--- config.mk ---
export PLATFORM = asap7
export DESIGN_NAME = mem_addr_sequencer_flat
export DESIGN_NICKNAME = d
export VERILOG_FILES = /design/src/rtl/mem_addr_sequencer_pkg.sv /design/src/rtl/mem_addr_sequencer_if.sv /design/src/rtl/mem_addr_cfg_bank.sv /design/src/rtl/mem_addr_sequencer.sv /design/src/flat_wrapper.sv
export SDC_FILE = /design/constraint.sdc
export NUM_CORES = 1
export LEC_CHECK = 0
export ABC_AREA = 1
export ABC_CLOCK_PERIOD_IN_PS = 560
export BUFFER_PORTS_ARGS = -buffer_cell BUFx2_ASAP7_75t_R
export CORE_ASPECT_RATIO = 0.9
export CORE_MARGIN = 1.2
export CORE_UTILIZATION = 50
export CORNER = TC
export CTS_CLUSTER_SIZE = 10
export DETAILED_ROUTE_END_ITERATION = 7
export PLACE_DENSITY_LB_ADDON = 0.2
export SYNTH_ARGS = -nofsm -noshare
export SYNTH_HDL_FRONTEND = slang
export SYNTH_HIERARCHICAL = 1
export SYNTH_MINIMUM_KEEP_SIZE = 0
export SYNTH_SLANG_ARGS = --single-unit
--- constraint.sdc ---
# times in ps, capacitances in fF
create_clock -name clk -period 560 [get_ports clk]
set_input_delay 56 -clock clk [delete_from_list [all_inputs] [get_ports clk]]
set_output_delay 56 -clock clk [all_outputs]
set_load 5 [all_outputs]
--- src/rtl/mem_addr_sequencer_pkg.sv ---
// Shared types for the memory address sequencer: FSM states, the per-channel
// configuration slot and the channel-index width helper.
package mem_addr_sequencer_pkg;

    // Slot fields are stored at a fixed maximum width so one packed type fits
    // every ADDRESSWIDTH/STEPWIDTH up to these limits.
    localparam int SEQ_AW_MAX = 32;
    localparam int SEQ_SW_MAX = 16;

    typedef enum logic [0:0] {
        IDLE = 1'b0,
        RUN  = 1'b1
    } seq_state_t;

    typedef struct packed {
        logic [SEQ_AW_MAX-1:0] base;
        logic [SEQ_AW_MAX-1:0] len;
        logic [SEQ_SW_MAX-1:0] step;
        logic                  loop;
    } slot_t;

    localparam slot_t SLOT_RESET = '{
        base: '0,
        len:  '0,
        step: SEQ_SW_MAX'(1),
        loop: 1'b0
    };

    function automatic int chan_width(input int n);
        return (n > 1) ? $clog2(n) : 1;
    endfunction

endpackage

--- src/rtl/mem_addr_sequencer_if.sv ---
// Configuration, control and status bundle of the memory address sequencer.
interface mem_addr_sequencer_if
    import mem_addr_sequencer_pkg::*;
#(
    parameter int ADDRESSWIDTH = 10,
    parameter int NCHAN        = 4,
    parameter int STEPWIDTH    = 4
);
    localparam int AW = ADDRESSWIDTH;
    localparam int SW = STEPWIDTH;
    localparam int CW = chan_width(NCHAN);

    logic          cfg_we;
    logic [CW-1:0] cfg_chan;
    logic [AW-1:0] cfg_base;
    logic [AW-1:0] cfg_len;
    logic [SW-1:0] cfg_step;
    logic          cfg_loop;

    logic          start;
    logic [CW-1:0] start_chan;
    logic          inc;
    logic          zero;
    logic          abort;

    logic [AW-1:0] count_adr;
    logic          busy;
    logic [CW-1:0] active_chan;
    logic          done;
    logic          wrap;

    modport master (
        output cfg_we, cfg_chan, cfg_base, cfg_len, cfg_step, cfg_loop,
        output start, start_chan, inc, zero, abort,
        input  count_adr, busy, active_chan, done, wrap
    );

    modport slave (
        input  cfg_we, cfg_chan, cfg_base, cfg_len, cfg_step, cfg_loop,
        input  start, start_chan, inc, zero, abort,
        output count_adr, busy, active_chan, done, wrap
    );

endinterface

--- src/rtl/mem_addr_cfg_bank.sv ---
// Per-channel configuration slots: registered storage, one write port and a
// combinational read port (reads see the contents before a same-cycle write).
module mem_addr_cfg_bank
    import mem_addr_sequencer_pkg::*;
#(
    parameter int NCHAN = 4,
    parameter int CW    = 2
) (
    input  logic          clk,
    input  logic          rst,
    input  logic          wr_en,
    input  logic [CW-1:0] wr_chan,
    input  slot_t         wr_slot,
    input  logic [CW-1:0] rd_chan,
    output slot_t         rd_slot
);

    slot_t slot_q [NCHAN];

    genvar gi;
    generate
        for (gi = 0; gi < NCHAN; gi++) begin : g_slot
            slot_t slot_reg;

            always_ff @(posedge clk) begin
                if (rst) begin
                    slot_reg <= SLOT_RESET;
                end else if (wr_en && (wr_chan == CW'(gi))) begin
                    slot_reg <= wr_slot;
                end
            end

            assign slot_q[gi] = slot_reg;
        end
    endgenerate

    // Indices beyond NCHAN (non power-of-two bank) read back the reset slot.
    always_comb begin
        rd_slot = SLOT_RESET;
        for (int i = 0; i < NCHAN; i++) begin
            if (rd_chan == CW'(i)) begin
                rd_slot = slot_q[i];
            end
        end
    end

endmodule

--- src/rtl/mem_addr_sequencer.sv ---
// Multi-channel memory address sequencer: launches a stored base/len/step
// sequence and steps through it in one-shot or loop mode.
module mem_addr_sequencer
    import mem_addr_sequencer_pkg::*;
#(
    parameter int ADDRESSWIDTH = 10,
    parameter int NCHAN        = 4,
    parameter int STEPWIDTH    = 4
) (
    input  logic                  clk,
    input  logic                  rst,
    mem_addr_sequencer_if.slave   bus
);

    localparam int AW = ADDRESSWIDTH;
    localparam int SW = STEPWIDTH;
    localparam int CW = chan_width(NCHAN);

    slot_t         wr_slot;
    slot_t         rd_slot;
    logic [AW-1:0] rd_base;
    logic [AW-1:0] rd_len;
    logic [SW-1:0] rd_step;
    logic          rd_loop;

    seq_state_t    state_reg;
    logic [AW-1:0] base_reg;
    logic [AW-1:0] len_reg;
    logic [SW-1:0] step_reg;
    logic          loop_reg;
    logic [AW-1:0] offset_reg;

    logic [AW-1:0] count_adr_reg;
    logic          busy_reg;
    logic [CW-1:0] active_chan_reg;
    logic          done_reg;
    logic          wrap_reg;

    logic [AW:0]   noff_next;
    logic [AW-1:0] adr_next;

    always_comb begin
        wr_slot      = SLOT_RESET;
        wr_slot.base = SEQ_AW_MAX'(bus.cfg_base);
        wr_slot.len  = SEQ_AW_MAX'(bus.cfg_len);
        wr_slot.step = SEQ_SW_MAX'(bus.cfg_step);
        wr_slot.loop = bus.cfg_loop;
    end

    mem_addr_cfg_bank #(
        .NCHAN (NCHAN),
        .CW    (CW)
    ) u_cfg_bank (
        .clk     (clk),
        .rst     (rst),
        .wr_en   (bus.cfg_we),
        .wr_chan (bus.cfg_chan),
        .wr_slot (wr_slot),
        .rd_chan (bus.start_chan),
        .rd_slot (rd_slot)
    );

    assign rd_base = rd_slot.base[AW-1:0];
    assign rd_len  = rd_slot.len[AW-1:0];
    assign rd_step = rd_slot.step[SW-1:0];
    assign rd_loop = rd_slot.loop;

    // The slot carries wider fields than this instance needs; fold the spare
    // bits into sinks so they are visibly consumed.
    generate
        if (AW < SEQ_AW_MAX) begin : g_unused_aw
            logic unused_aw_bits;
            assign unused_aw_bits = ^{rd_slot.base[SEQ_AW_MAX-1:AW],
                                      rd_slot.len[SEQ_AW_MAX-1:AW]};
        end
        if (SW < SEQ_SW_MAX) begin : g_unused_sw
            logic unused_sw_bits;
            assign unused_sw_bits = ^rd_slot.step[SEQ_SW_MAX-1:SW];
        end
    endgenerate

    // One extra bit on the offset sum so an overshoot past len is never
    // hidden by wrap-around.
    assign noff_next = {1'b0, offset_reg} + (AW+1)'(step_reg);
    assign adr_next  = base_reg + noff_next[AW-1:0];

    always_ff @(posedge clk) begin
        if (rst) begin
            state_reg       <= IDLE;
            base_reg        <= '0;
            len_reg         <= '0;
            step_reg        <= SW'(1);
            loop_reg        <= 1'b0;
            offset_reg      <= '0;
            count_adr_reg   <= '0;
            busy_reg        <= 1'b0;
            active_chan_reg <= '0;
            done_reg        <= 1'b0;
            wrap_reg        <= 1'b0;
        end else begin
            done_reg <= 1'b0;
            wrap_reg <= 1'b0;
            case (state_reg)
                IDLE: begin
                    if (bus.start) begin
                        base_reg        <= rd_base;
                        len_reg         <= rd_len;
                        step_reg        <= (rd_step == '0) ? SW'(1) : rd_step;
                        loop_reg        <= rd_loop;
                        offset_reg      <= '0;
                        count_adr_reg   <= rd_base;
                        busy_reg        <= 1'b1;
                        active_chan_reg <= bus.start_chan;
                        state_reg       <= RUN;
                    end
                end
                RUN: begin
                    if (bus.abort) begin
                        busy_reg  <= 1'b0;
                        state_reg <= IDLE;
                    end else if (bus.zero) begin
                        offset_reg    <= '0;
                        count_adr_reg <= base_reg;
                    end else if (bus.inc) begin
                        if (noff_next <= {1'b0, len_reg}) begin
                            offset_reg    <= noff_next[AW-1:0];
                            count_adr_reg <= adr_next;
                        end else if (loop_reg) begin
                            offset_reg    <= '0;
                            count_adr_reg <= base_reg;
                            wrap_reg      <= 1'b1;
                        end else begin
                            // count_adr keeps the last issued address.
                            done_reg  <= 1'b1;
                            busy_reg  <= 1'b0;
                            state_reg <= IDLE;
                        end
                    end
                end
                default: begin
                    busy_reg  <= 1'b0;
                    state_reg <= IDLE;
                end
            endcase
        end
    end

    assign bus.count_adr   = count_adr_reg;
    assign bus.busy        = busy_reg;
    assign bus.active_chan = active_chan_reg;
    assign bus.done        = done_reg;
    assign bus.wrap        = wrap_reg;

endmodule

--- src/flat_wrapper.sv ---
// flat-port wrapper written by rule: the top's interface ports become plain ports
module mem_addr_sequencer_flat import mem_addr_sequencer_pkg::*;
#(
    parameter int ADDRESSWIDTH = 10,
    parameter int NCHAN        = 4,
    parameter int STEPWIDTH    = 4
)
  (clk, rst, bus_cfg_we, bus_cfg_chan, bus_cfg_base, bus_cfg_len, bus_cfg_step, bus_cfg_loop, bus_start, bus_start_chan, bus_inc, bus_zero, bus_abort, bus_count_adr, bus_busy, bus_active_chan, bus_done, bus_wrap);
  mem_addr_sequencer_if #(.ADDRESSWIDTH(ADDRESSWIDTH), .NCHAN(NCHAN), .STEPWIDTH(STEPWIDTH)) bus_i ();
  input  logic clk;
  input  logic rst;
  input wire logic [$bits(bus_i.cfg_we)-1:0] bus_cfg_we;
  input wire logic [$bits(bus_i.cfg_chan)-1:0] bus_cfg_chan;
  input wire logic [$bits(bus_i.cfg_base)-1:0] bus_cfg_base;
  input wire logic [$bits(bus_i.cfg_len)-1:0] bus_cfg_len;
  input wire logic [$bits(bus_i.cfg_step)-1:0] bus_cfg_step;
  input wire logic [$bits(bus_i.cfg_loop)-1:0] bus_cfg_loop;
  input wire logic [$bits(bus_i.start)-1:0] bus_start;
  input wire logic [$bits(bus_i.start_chan)-1:0] bus_start_chan;
  input wire logic [$bits(bus_i.inc)-1:0] bus_inc;
  input wire logic [$bits(bus_i.zero)-1:0] bus_zero;
  input wire logic [$bits(bus_i.abort)-1:0] bus_abort;
  output wire logic [$bits(bus_i.count_adr)-1:0] bus_count_adr;
  output wire logic [$bits(bus_i.busy)-1:0] bus_busy;
  output wire logic [$bits(bus_i.active_chan)-1:0] bus_active_chan;
  output wire logic [$bits(bus_i.done)-1:0] bus_done;
  output wire logic [$bits(bus_i.wrap)-1:0] bus_wrap;
  assign bus_i.cfg_we = bus_cfg_we;
  assign bus_i.cfg_chan = bus_cfg_chan;
  assign bus_i.cfg_base = bus_cfg_base;
  assign bus_i.cfg_len = bus_cfg_len;
  assign bus_i.cfg_step = bus_cfg_step;
  assign bus_i.cfg_loop = bus_cfg_loop;
  assign bus_i.start = bus_start;
  assign bus_i.start_chan = bus_start_chan;
  assign bus_i.inc = bus_inc;
  assign bus_i.zero = bus_zero;
  assign bus_i.abort = bus_abort;
  assign bus_count_adr = bus_i.count_adr;
  assign bus_busy = bus_i.busy;
  assign bus_active_chan = bus_i.active_chan;
  assign bus_done = bus_i.done;
  assign bus_wrap = bus_i.wrap;
  mem_addr_sequencer #(.ADDRESSWIDTH(ADDRESSWIDTH), .NCHAN(NCHAN), .STEPWIDTH(STEPWIDTH)) u_core (.clk(clk), .rst(rst), .bus(bus_i));
endmodule
# Word level (Yosys, flattened, before mapping)
# Cells that the tools add are included.
[classes]
addsub = 2
magnitude_cmp = 1
eq_ne = 14
mux = 34
n_bitwise = 2
n_reduce_logical = 11
[op_table]
columns = ["operator", "n"]
rows = [
  ["two-way mux 59 bit", 4],
  ["two-way mux 10 bit", 12],
  ["one-hot mux 10 bit (2 select lines)", 2],
  ["!= test 3 bit, second input constant", 5],
  ["two-way mux 1 bit", 13],
  ["adder 10 x 4 -> 11 bit", 1],
  ["<= comparator 11 x 10 -> 1 bit", 1],
  ["adder 10 bit", 1],
  ["== test 2 bit, second input constant", 4],
  ["OR reduction 6 bit", 1],
  ["AND reduction 5 bit", 1],
  ["== test 2 x 1 -> 1 bit, second input constant", 2],
  ["logical AND 1 bit", 4],
  ["logical NOT 2 bit", 2],
  ["logical NOT 4 bit", 1],
  ["two-way mux 4 bit", 1],
  ["!= test 2 bit, second input constant", 2],
  ["!= test 4 bit, second input constant", 1],
  ["one-hot mux 1 bit (2 select lines)", 2],
  ["AND reduction 4 bit", 1],
  ["NOT 1 bit", 2],
  ["AND reduction 2 bit", 1],
]
[word_totals]
register_bits = 151
input_bits = 36
output_inout_bits = 15
wordCells = 91

# Depth between registers and ports, before layout
# Gate-level depths: netlist of the first run.
[logic_depth]
depth_word = 7
depth_mapped = 19

# By module
# The synthesis of the first run kept the hierarchy.
[modules_own_cells]
columns = ["mod", "instances", "cells_per_inst", "area_each_um2", "seq_area_each_um2"]
rows = [
  ["mem_addr_cfg_bank", 1, 2116, 268.739, 94.478],
  ["mem_addr_sequencer", 1, 478, 56.643, 14.872],
]

# Worst setup path after synthesis of the first run
# Ideal clock, no wire load.
[synth_path]
path_type = "reg2reg"
start = "register u_core.step_reg[0]"
end = "register u_core.count_adr_reg[9], in the netlist u_core/bus.count_adr[9]"
setup_ps = 20.8
arrival_ps = 503.3
t_required_ps = 539.2
setup_slack_ps = 36.0
path_stages_with_launch = 17
path_buffers = 0
path_cell_list = "DFFHQNx1 > NOR2x1 > FAx1 > FAx1 > FAx1 > OR2x2 > AOI21x1 > AOI21x1 > OAI21x1 > NAND2x1 > OAI21x1 > AOI21x1 > NOR2x1 > NOR3x1 > OAI21x1 > NAND2x1 > AOI21x1"
[synth_via]
elab_chain_cells = 7
elab_cells_between_ends = 10
[synth_rtl]
columns = ["element", "line", "rtl"]
rows = [
  ["from (decl)", "mem_addr_sequencer.sv:29", "logic [SW-1:0] step_reg;"],
  ["from (signal assigned)", "mem_addr_sequencer.sv:108", "step_reg <= (rd_step == '0) ? SW'(1) : rd_step;"],
  ["adder 10 x 4 -> 11 bit (*)", "mem_addr_sequencer.sv:84", "assign noff_next = {1'b0, offset_reg} + (AW+1)'(step_reg);"],
  ["adder 10 bit or <= comparator 11 x 10 -> 1 bit (tied branches)", "mem_addr_sequencer.sv:85, mem_addr_sequencer.sv:125", ""],
  ["two-way mux 10 bit", "mem_addr_sequencer.sv:125", "if (noff_next <= {1'b0, len_reg}) begin"],
  ["two-way mux 10 bit", "mem_addr_sequencer.sv:124", "end else if (bus.inc) begin"],
  ["two-way mux 10 bit", "mem_addr_sequencer.sv:121", "end else if (bus.zero) begin"],
  ["two-way mux 10 bit", "mem_addr_sequencer.sv:118", "if (bus.abort) begin"],
  ["one-hot mux 10 bit (2 select lines)", "mem_addr_sequencer.sv:103", "case (state_reg)"],
  ["to (signal assigned)", "mem_addr_sequencer.sv:123", "count_adr_reg <= base_reg;"],
  ["to (signal assigned)", "mem_addr_sequencer.sv:127", "count_adr_reg <= adr_next;"],
  ["to (signal assigned)", "mem_addr_sequencer.sv:130", "count_adr_reg <= base_reg;"],
  ["to (decl)", "mem_addr_sequencer.sv:33", "logic [AW-1:0] count_adr_reg;"],
]
# Mark *: on every way between the ends. The rest lies on a longest branch, timed or not. The select of a mux whose other input is x is not followed.
# A chain may end at the register's enable or synchronous reset.

# Worst setup path in the final report of the first run
[layout_path]
start = "register u_core.offset_reg[0]"
end = "register u_core.count_adr_reg[1], in the netlist u_core/bus.count_adr[1]"
[layout_via]
elab_chain_cells = 7
elab_cells_between_ends = 10
[layout_rtl]
columns = ["element", "line", "rtl"]
rows = [
  ["from (decl)", "mem_addr_sequencer.sv:31", "logic [AW-1:0] offset_reg;"],
  ["from (signal assigned)", "mem_addr_sequencer.sv:126", "offset_reg <= noff_next[AW-1:0];"],
  ["adder 10 x 4 -> 11 bit (*)", "mem_addr_sequencer.sv:84", ""],
  ["adder 10 bit or <= comparator 11 x 10 -> 1 bit (tied branches)", "mem_addr_sequencer.sv:85, mem_addr_sequencer.sv:125", ""],
  ["two-way mux 10 bit", "mem_addr_sequencer.sv:125", ""],
  ["two-way mux 10 bit", "mem_addr_sequencer.sv:124", ""],
  ["two-way mux 10 bit", "mem_addr_sequencer.sv:121", ""],
  ["two-way mux 10 bit", "mem_addr_sequencer.sv:118", ""],
  ["one-hot mux 10 bit (2 select lines)", "mem_addr_sequencer.sv:103", ""],
]
# Marks and branches as above.

==> results of run 1 <==
[cells in the final DEF (no fill, tap or decap), drive strengths merged]
cell,count
AOI21,172
INV,172
DFFHQN,151
NAND2,128
OAI21,124
BUF,117
NOR2,111
OA21,59
AND2,40
AO21,34
AND3,26
AOI22,13
XOR2,13
NOR3,8
NAND3,6
OR2,5
FA,4
AOI221,3
CKINVDC,2
XNOR2,2
OR3,2
AO22,1
OR4,1
AND4,1
OAI22,1
AOI211,1
[how the worst max path moves through the flow]
| stage | depth (start not counted) | to | slack [ps] | from |
|---|---|---|---|---|
| final | 19 | u_core/bus.count_adr[1] | 23 | u_core/offset_reg[0] |
| after global routing | 19 | u_core/bus.count_adr[3] | 0.2 | u_core/offset_reg[0] |
| after CTS | 19 | u_core/bus.count_adr[3] | 2 | u_core/step_reg[0] |
| after detailed placement | 16 | u_core/bus.count_adr[9] | -7 | u_core/step_reg[0] |
| after global placement | 16 | u_core/bus.count_adr[9] | -3 | u_core/step_reg[0] |
| after floorplan | 16 | u_core/bus.count_adr[9] | 36 | u_core/step_reg[0] |
[power groups by stage]
stage	clock, W	combinational [W]	sequential (W)
after CTS	0.000305	0.000222	0.000357
final	0.000302	0.000222	0.000357
after global routing	0.000315	0.000234	0.000357
after global placement	0	0.000218	0.000368
after detailed placement	0	0.000218	0.000368
after floorplan	0	0.000202	0.000365
[final cells by class]
cell class	count	area, um^2
Inverter	162	7.22
Fill cell	1569	136
Sequential cell	151	44.0
Clock buffer	20	3.89
Multi-Input combinational cell	755	83.0
Timing Repair Buffer	97	7.58
Clock inverter	12	1.71
Tap cell	118	3.44
[worst register-to-register path, stage by stage, from the launching register on]
cell and delay [ps]:
DFFHQNx1 63, NOR2x1 28, FAx1 38, AOI21x1 23, NOR2x1 14, AOI21x1 33, BUFx3 36, XOR2x2 33
NAND2x1 14, NAND2x1 17, OR2x2 27, NOR2x1 9, AND2x2 23, AND2x4 22, NOR2x2 14, AOI21x1 16
OAI21x1 18, BUFx4f 35, AO21x2 47, NOR2x2 11
[timing repair]
item                                    CTS  global route
hold endpoints to repair                 18             9
endpoints found under the setup margin    3            10
gates resized for setup                   0             2
pin swaps                                 1             3
setup buffers                             2             5
hold buffers                             13             7
[metal layers]
| layer | track usage [%] | part of all wire (%) |
|---|---|---|
| M2 | 22.2 | 43 |
| M4 | 1.87 | 5.6 |
| M3 | 18.6 | 50 |
| M6 | 0 | 0 |
| M7 | 0 | 0 |
| M5 | 1.58 | 1.4 |
[per-stage QoR]
stage	total power, W	setup slack [ps]	cell area, um^2	utilization (%)
5_1_grt	0.000906	0.163	151	52.5
3_3_place_gp	0.000585	-3.01	143	49.8
6_report	0.000881	22.9	151	52.5
2_1_floorplan	0.000567	36.0	147	-
4_1_cts	0.000884	1.53	150	52.2
3_5_place_dp	0.000586	-7.28	143	49.8
==> run summary, run 1 <==
placeable core area: 287 um^2
WL/cell: 2.11 um
I/O pin cnt: 51
RSZ-0062 raised after global routing: false
Routed Antenna Nets: 0
detailed placement HPWL: 1.89 mm
YS warnings: 34
P_int: 0.000584 W
largest net degree at the start of global routing: 51
Max Cap Viol: 0
normalized max-slew margin: 33.9%
max-slew violation count: 0
r2r worst-path depth: 19
Peak VDD IR: 2.47 mV
Clock Latency Late Sink: 86 ps
die height: 18.7 um
row cnt: 59
worst hold endpoint: u_core/u_cfg_bank/g_slot[2].slot_reg[4]
switching share of power: 33.7%
max reg flops: 100
Clock transition at path regs: 17 ps
Largest stage delay, worst path: 63 ps
CTS sink count: 151
critical path data required time: 629 ps
Top delay family on crit path: simple AND/OR/NAND/NOR gates
final WL: 2.77 mm
dpl cells: 1256
CP Max Fanout: 20
R2R Path End: u_core/bus.count_adr[1]
Worst Setup End Kind: register
Post-Syn Area per Cell: 0.121 um^2
via count: 9242
Die X-Extent: 20.5 um
critical path type: register to register
WL M3: 1.38 mm
hold path start: bus_cfg_step[3]
1st-iter DRT viols: 155
reg-to-reg startpoint: u_core/offset_reg[0]
grt total ovfl: 0
Max H-tree Level: 4
share of layout cells above drive strength 1: 27.2%
vias in the first global route: 8563
Buffers & Inverters on Critical Path: 2
Lkg Pwr: 126 nW
Fmax achieved: 1.86 GHz
root buf cell: BUFx4
IO Port Bufs: 50
final-stage net count: 1224
wl on M2: 1.20 mm
Hold Vio Cnt, Final: 0
first-pass GRT wire length: 4.41 mm
reg-to-reg setup timing slack: 23 ps
Max Clock Skew: 7.29 ps
CTS tree: built
die area: 383 um^2
CP Cell Sequence: NOR2x1 > FAx1 > AOI21x1 > NOR2x1 > AOI21x1 > BUFx3 > XOR2x2 > NAND2x1 > NAND2x1 > OR2x2 > NOR2x1 > AND2x2 > AND2x4 > NOR2x2 > AOI21x1 > OAI21x1 > BUFx4f > AO21x2 > NOR2x2
Crit path arrival time: 607 ps
Post-route DRC: 0
Clock Power Share: 34.3%
final critical-path share of the clock period: 95.9%
post-synthesis cell area: 147 um^2
DRT Pass-1 Iters: 2
Initial Util: 51.3%
GRT Util Overall: 9.12%
status: completed
Least-Margin Pin Slew: 212 ps
CTS max path bufs: 2
slowest CP cell: DFFHQNx1
logic gate share of total power: 25.2%
Area growth, synth to finish: 2.42%
setup_tns: 0 ps
ant diodes: 0
Pwr Density: 5840 nW/um^2
M4 wire len: 154 um
Tmin final: 537 ps
routability cong.: 0.535
worst hold stages: 3
final hold slack: 3.97 ps
CP Launch Type: register
Setup Viol. Count Final: 0
worst hold path type: primary input to register
fin cells: 1315
CTS Buf Count: 17
average via count per standard cell: 7.03
P_sw: 0.000297 W
Post-Synthesis Cells: 1221
Reg power frac: 40.5%
(Power assumes the default switching activity.)
==> run 2, diff against run 1 <==
PLACE_DENSITY = 0.68   (was default)
PLACE_DENSITY_LB_ADDON = default   (was 0.2)
==> run summary, run 2 (synthesized netlist as in run 1, its figures left out) <==
GRT Util Overall: 8.85%
row cnt: 59
Setup Viol. Count Final: 0
reg-to-reg startpoint: u_core/step_reg[0]
via count: 9191
reg-to-reg setup timing slack: 27 ps
die height: 18.7 um
Initial Util: 51.3%
largest net degree at the start of global routing: 51
share of layout cells above drive strength 1: 26.7%
Lkg Pwr: 127 nW
M4 wire len: 171 um
Worst Setup End Kind: register
Tmin final: 533 ps
Max H-tree Level: 4
final WL: 2.68 mm
CP Launch Type: register
vias in the first global route: 8520
1st-iter DRT viols: 77
commonest non-fill, non-tap cell in the layout: AOI21x1
Post-route DRC: 0
final critical-path share of the clock period: 95.2%
CTS max path bufs: 2
first-pass GRT wire length: 4.31 mm
Pwr Density: 6140 nW/um^2
Least-Margin Pin Slew: 214 ps
CTS tree: built
Reg power frac: 38.5%
switching share of power: 31.3%
P_sw: 0.000290 W
P_int: 0.000636 W
Crit path arrival time: 603 ps
root buf cell: BUFx4
fillers: 1577
Most common cell on crit path: AOI21x1
Routed Antenna Nets: 0
detailed placement HPWL: 1.85 mm
grt total ovfl: 0
Hold Vio Cnt, Final: 0
CP Max Fanout: 20
critical path data required time: 630 ps
WL M3: 1.33 mm
CP Cell Sequence: NOR2x1 > FAx1 > AOI21x1 > NOR2x1 > AOI21x1 > BUFx3 > AOI21x1 > NOR2x1 > NAND2x1 > AOI21x1 > AOI21x1 > NAND2x1 > AOI21x1 > NOR2x2 > AOI21x1 > OAI21x1 > BUFx3 > AO21x2 > NOR2x2
final-stage net count: 1216
Area growth, synth to finish: 2.45%
Clock transition at path regs: 17 ps
Post-Place Cell Area: 143 um^2
most frequent cells in the layout: AOI21x1, INVx1, DFFHQNx1
hold path start: bus_cfg_base[6]
WL/cell: 2.05 um
critical path type: register to register
IO Port Bufs: 50
Peak VDD IR: 2.70 mV
setup_tns: 0 ps
Clock Latency Late Sink: 85 ps
max-slew violation count: 0
I/O pin cnt: 51
placeable core area: 287 um^2
normalized max-slew margin: 33.0%
CTS sink count: 151
Die X-Extent: 20.5 um
Fmax achieved: 1.88 GHz
slowest CP cell: DFFHQNx1
max reg flops: 100
wl on M2: 1.13 mm
logic gate share of total power: 23.7%
pre-CTS setup slack: 13.9 ps
RSZ-0062 raised after global routing: false
post-route cell area: 151 um^2
CTS Buf Count: 17
die area: 383 um^2
Clock Power Share: 37.8%
ant diodes: 0
Final WS setup: 26.9 ps
status: completed
Critical Path Start: u_core/step_reg[0]
routability cong.: 0.547
Largest stage delay, worst path: 64 ps
Max Clock Skew: 5.95 ps
Max Cap Viol: 0
DRT Pass-1 Iters: 4
average via count per standard cell: 7.03
worst hold path type: primary input to register
run 2: layout make-up:
class	instances	area, um^2	share of cell area, %
repair buffers	89	6.88	4.56
clock buffers	24	5.37	3.56
flip-flops and latches	151	44.0	29.2
multi-input cells	755	83.0	55.0
well taps	118	3.44	2.28
inverters	162	7.22	4.78
clock inverters	8	1.02	0.676
run 2: critical path: cells and delay by family, from the launching register on:
kind | cells | cell delay, ps
compound gates | 9 | 192
simple gates | 7 | 143
buf+inv | 2 | 71
flops | 1 | 64
fa+ha+maj | 1 | 36
run 2: path summary, 6_finish.rpt:
path                                                   end  cells past startpoint
hold reg to reg                       u_core/offset_reg[0]                      1
setup reg to reg                   u_core/bus.count_adr[2]                     19
hold / removal    u_core/u_cfg_bank/g_slot[3].slot_reg[55]                      3
setup / recovery                   u_core/bus.count_adr[2]                     19
run 2: power by group through the flow:
stage / combinational (W) / clock [W] / sequential, W
after global routing: 0.000231 / 0.000362 / 0.000358
after global placement: 0.000217 / 0 / 0.000368
after CTS: 0.000220 / 0.000353 / 0.000357
after floorplan: 0.000202 / 0 / 0.000365
after detailed placement: 0.000219 / 0 / 0.000368
final: 0.000220 / 0.000350 / 0.000357
run 2: what timing repair did:
action                                  CTS  global route
endpoints found under the hold margin    17            11
hold buffers                             11             7
resized for setup                         0             0
setup buffers                             0             1
endpoints found under the setup margin    0            19
run 2: through the flow:
| stage | power [W] | cells | hold WS, ps | util, % |
|---|---|---|---|---|
| final | 0.000927 | 1307 | 4.14 | 52.5 |
| after global routing | 0.000951 | 1307 | 0.584 | 52.5 |
| after CTS | 0.000930 | 1299 | 0.867 | 52.3 |
| after detailed placement | 0.000586 | 1256 | 60.1 | 49.8 |
| after global placement | 0.000585 | 1256 | 59.0 | 49.8 |
| after floorplan | 0.000567 | 1220 | 56.0 | - |
run 2: per-layer routing:
layer	global-route usage (%)	up-vias	share of wire, %
M7	0	-	0
M6	0	2	0
M5	1.65	2	1.7
M4	1.95	38	6.4
M3	18.2	332	50
M2	21.2	5084	42
M1	-	3733	-
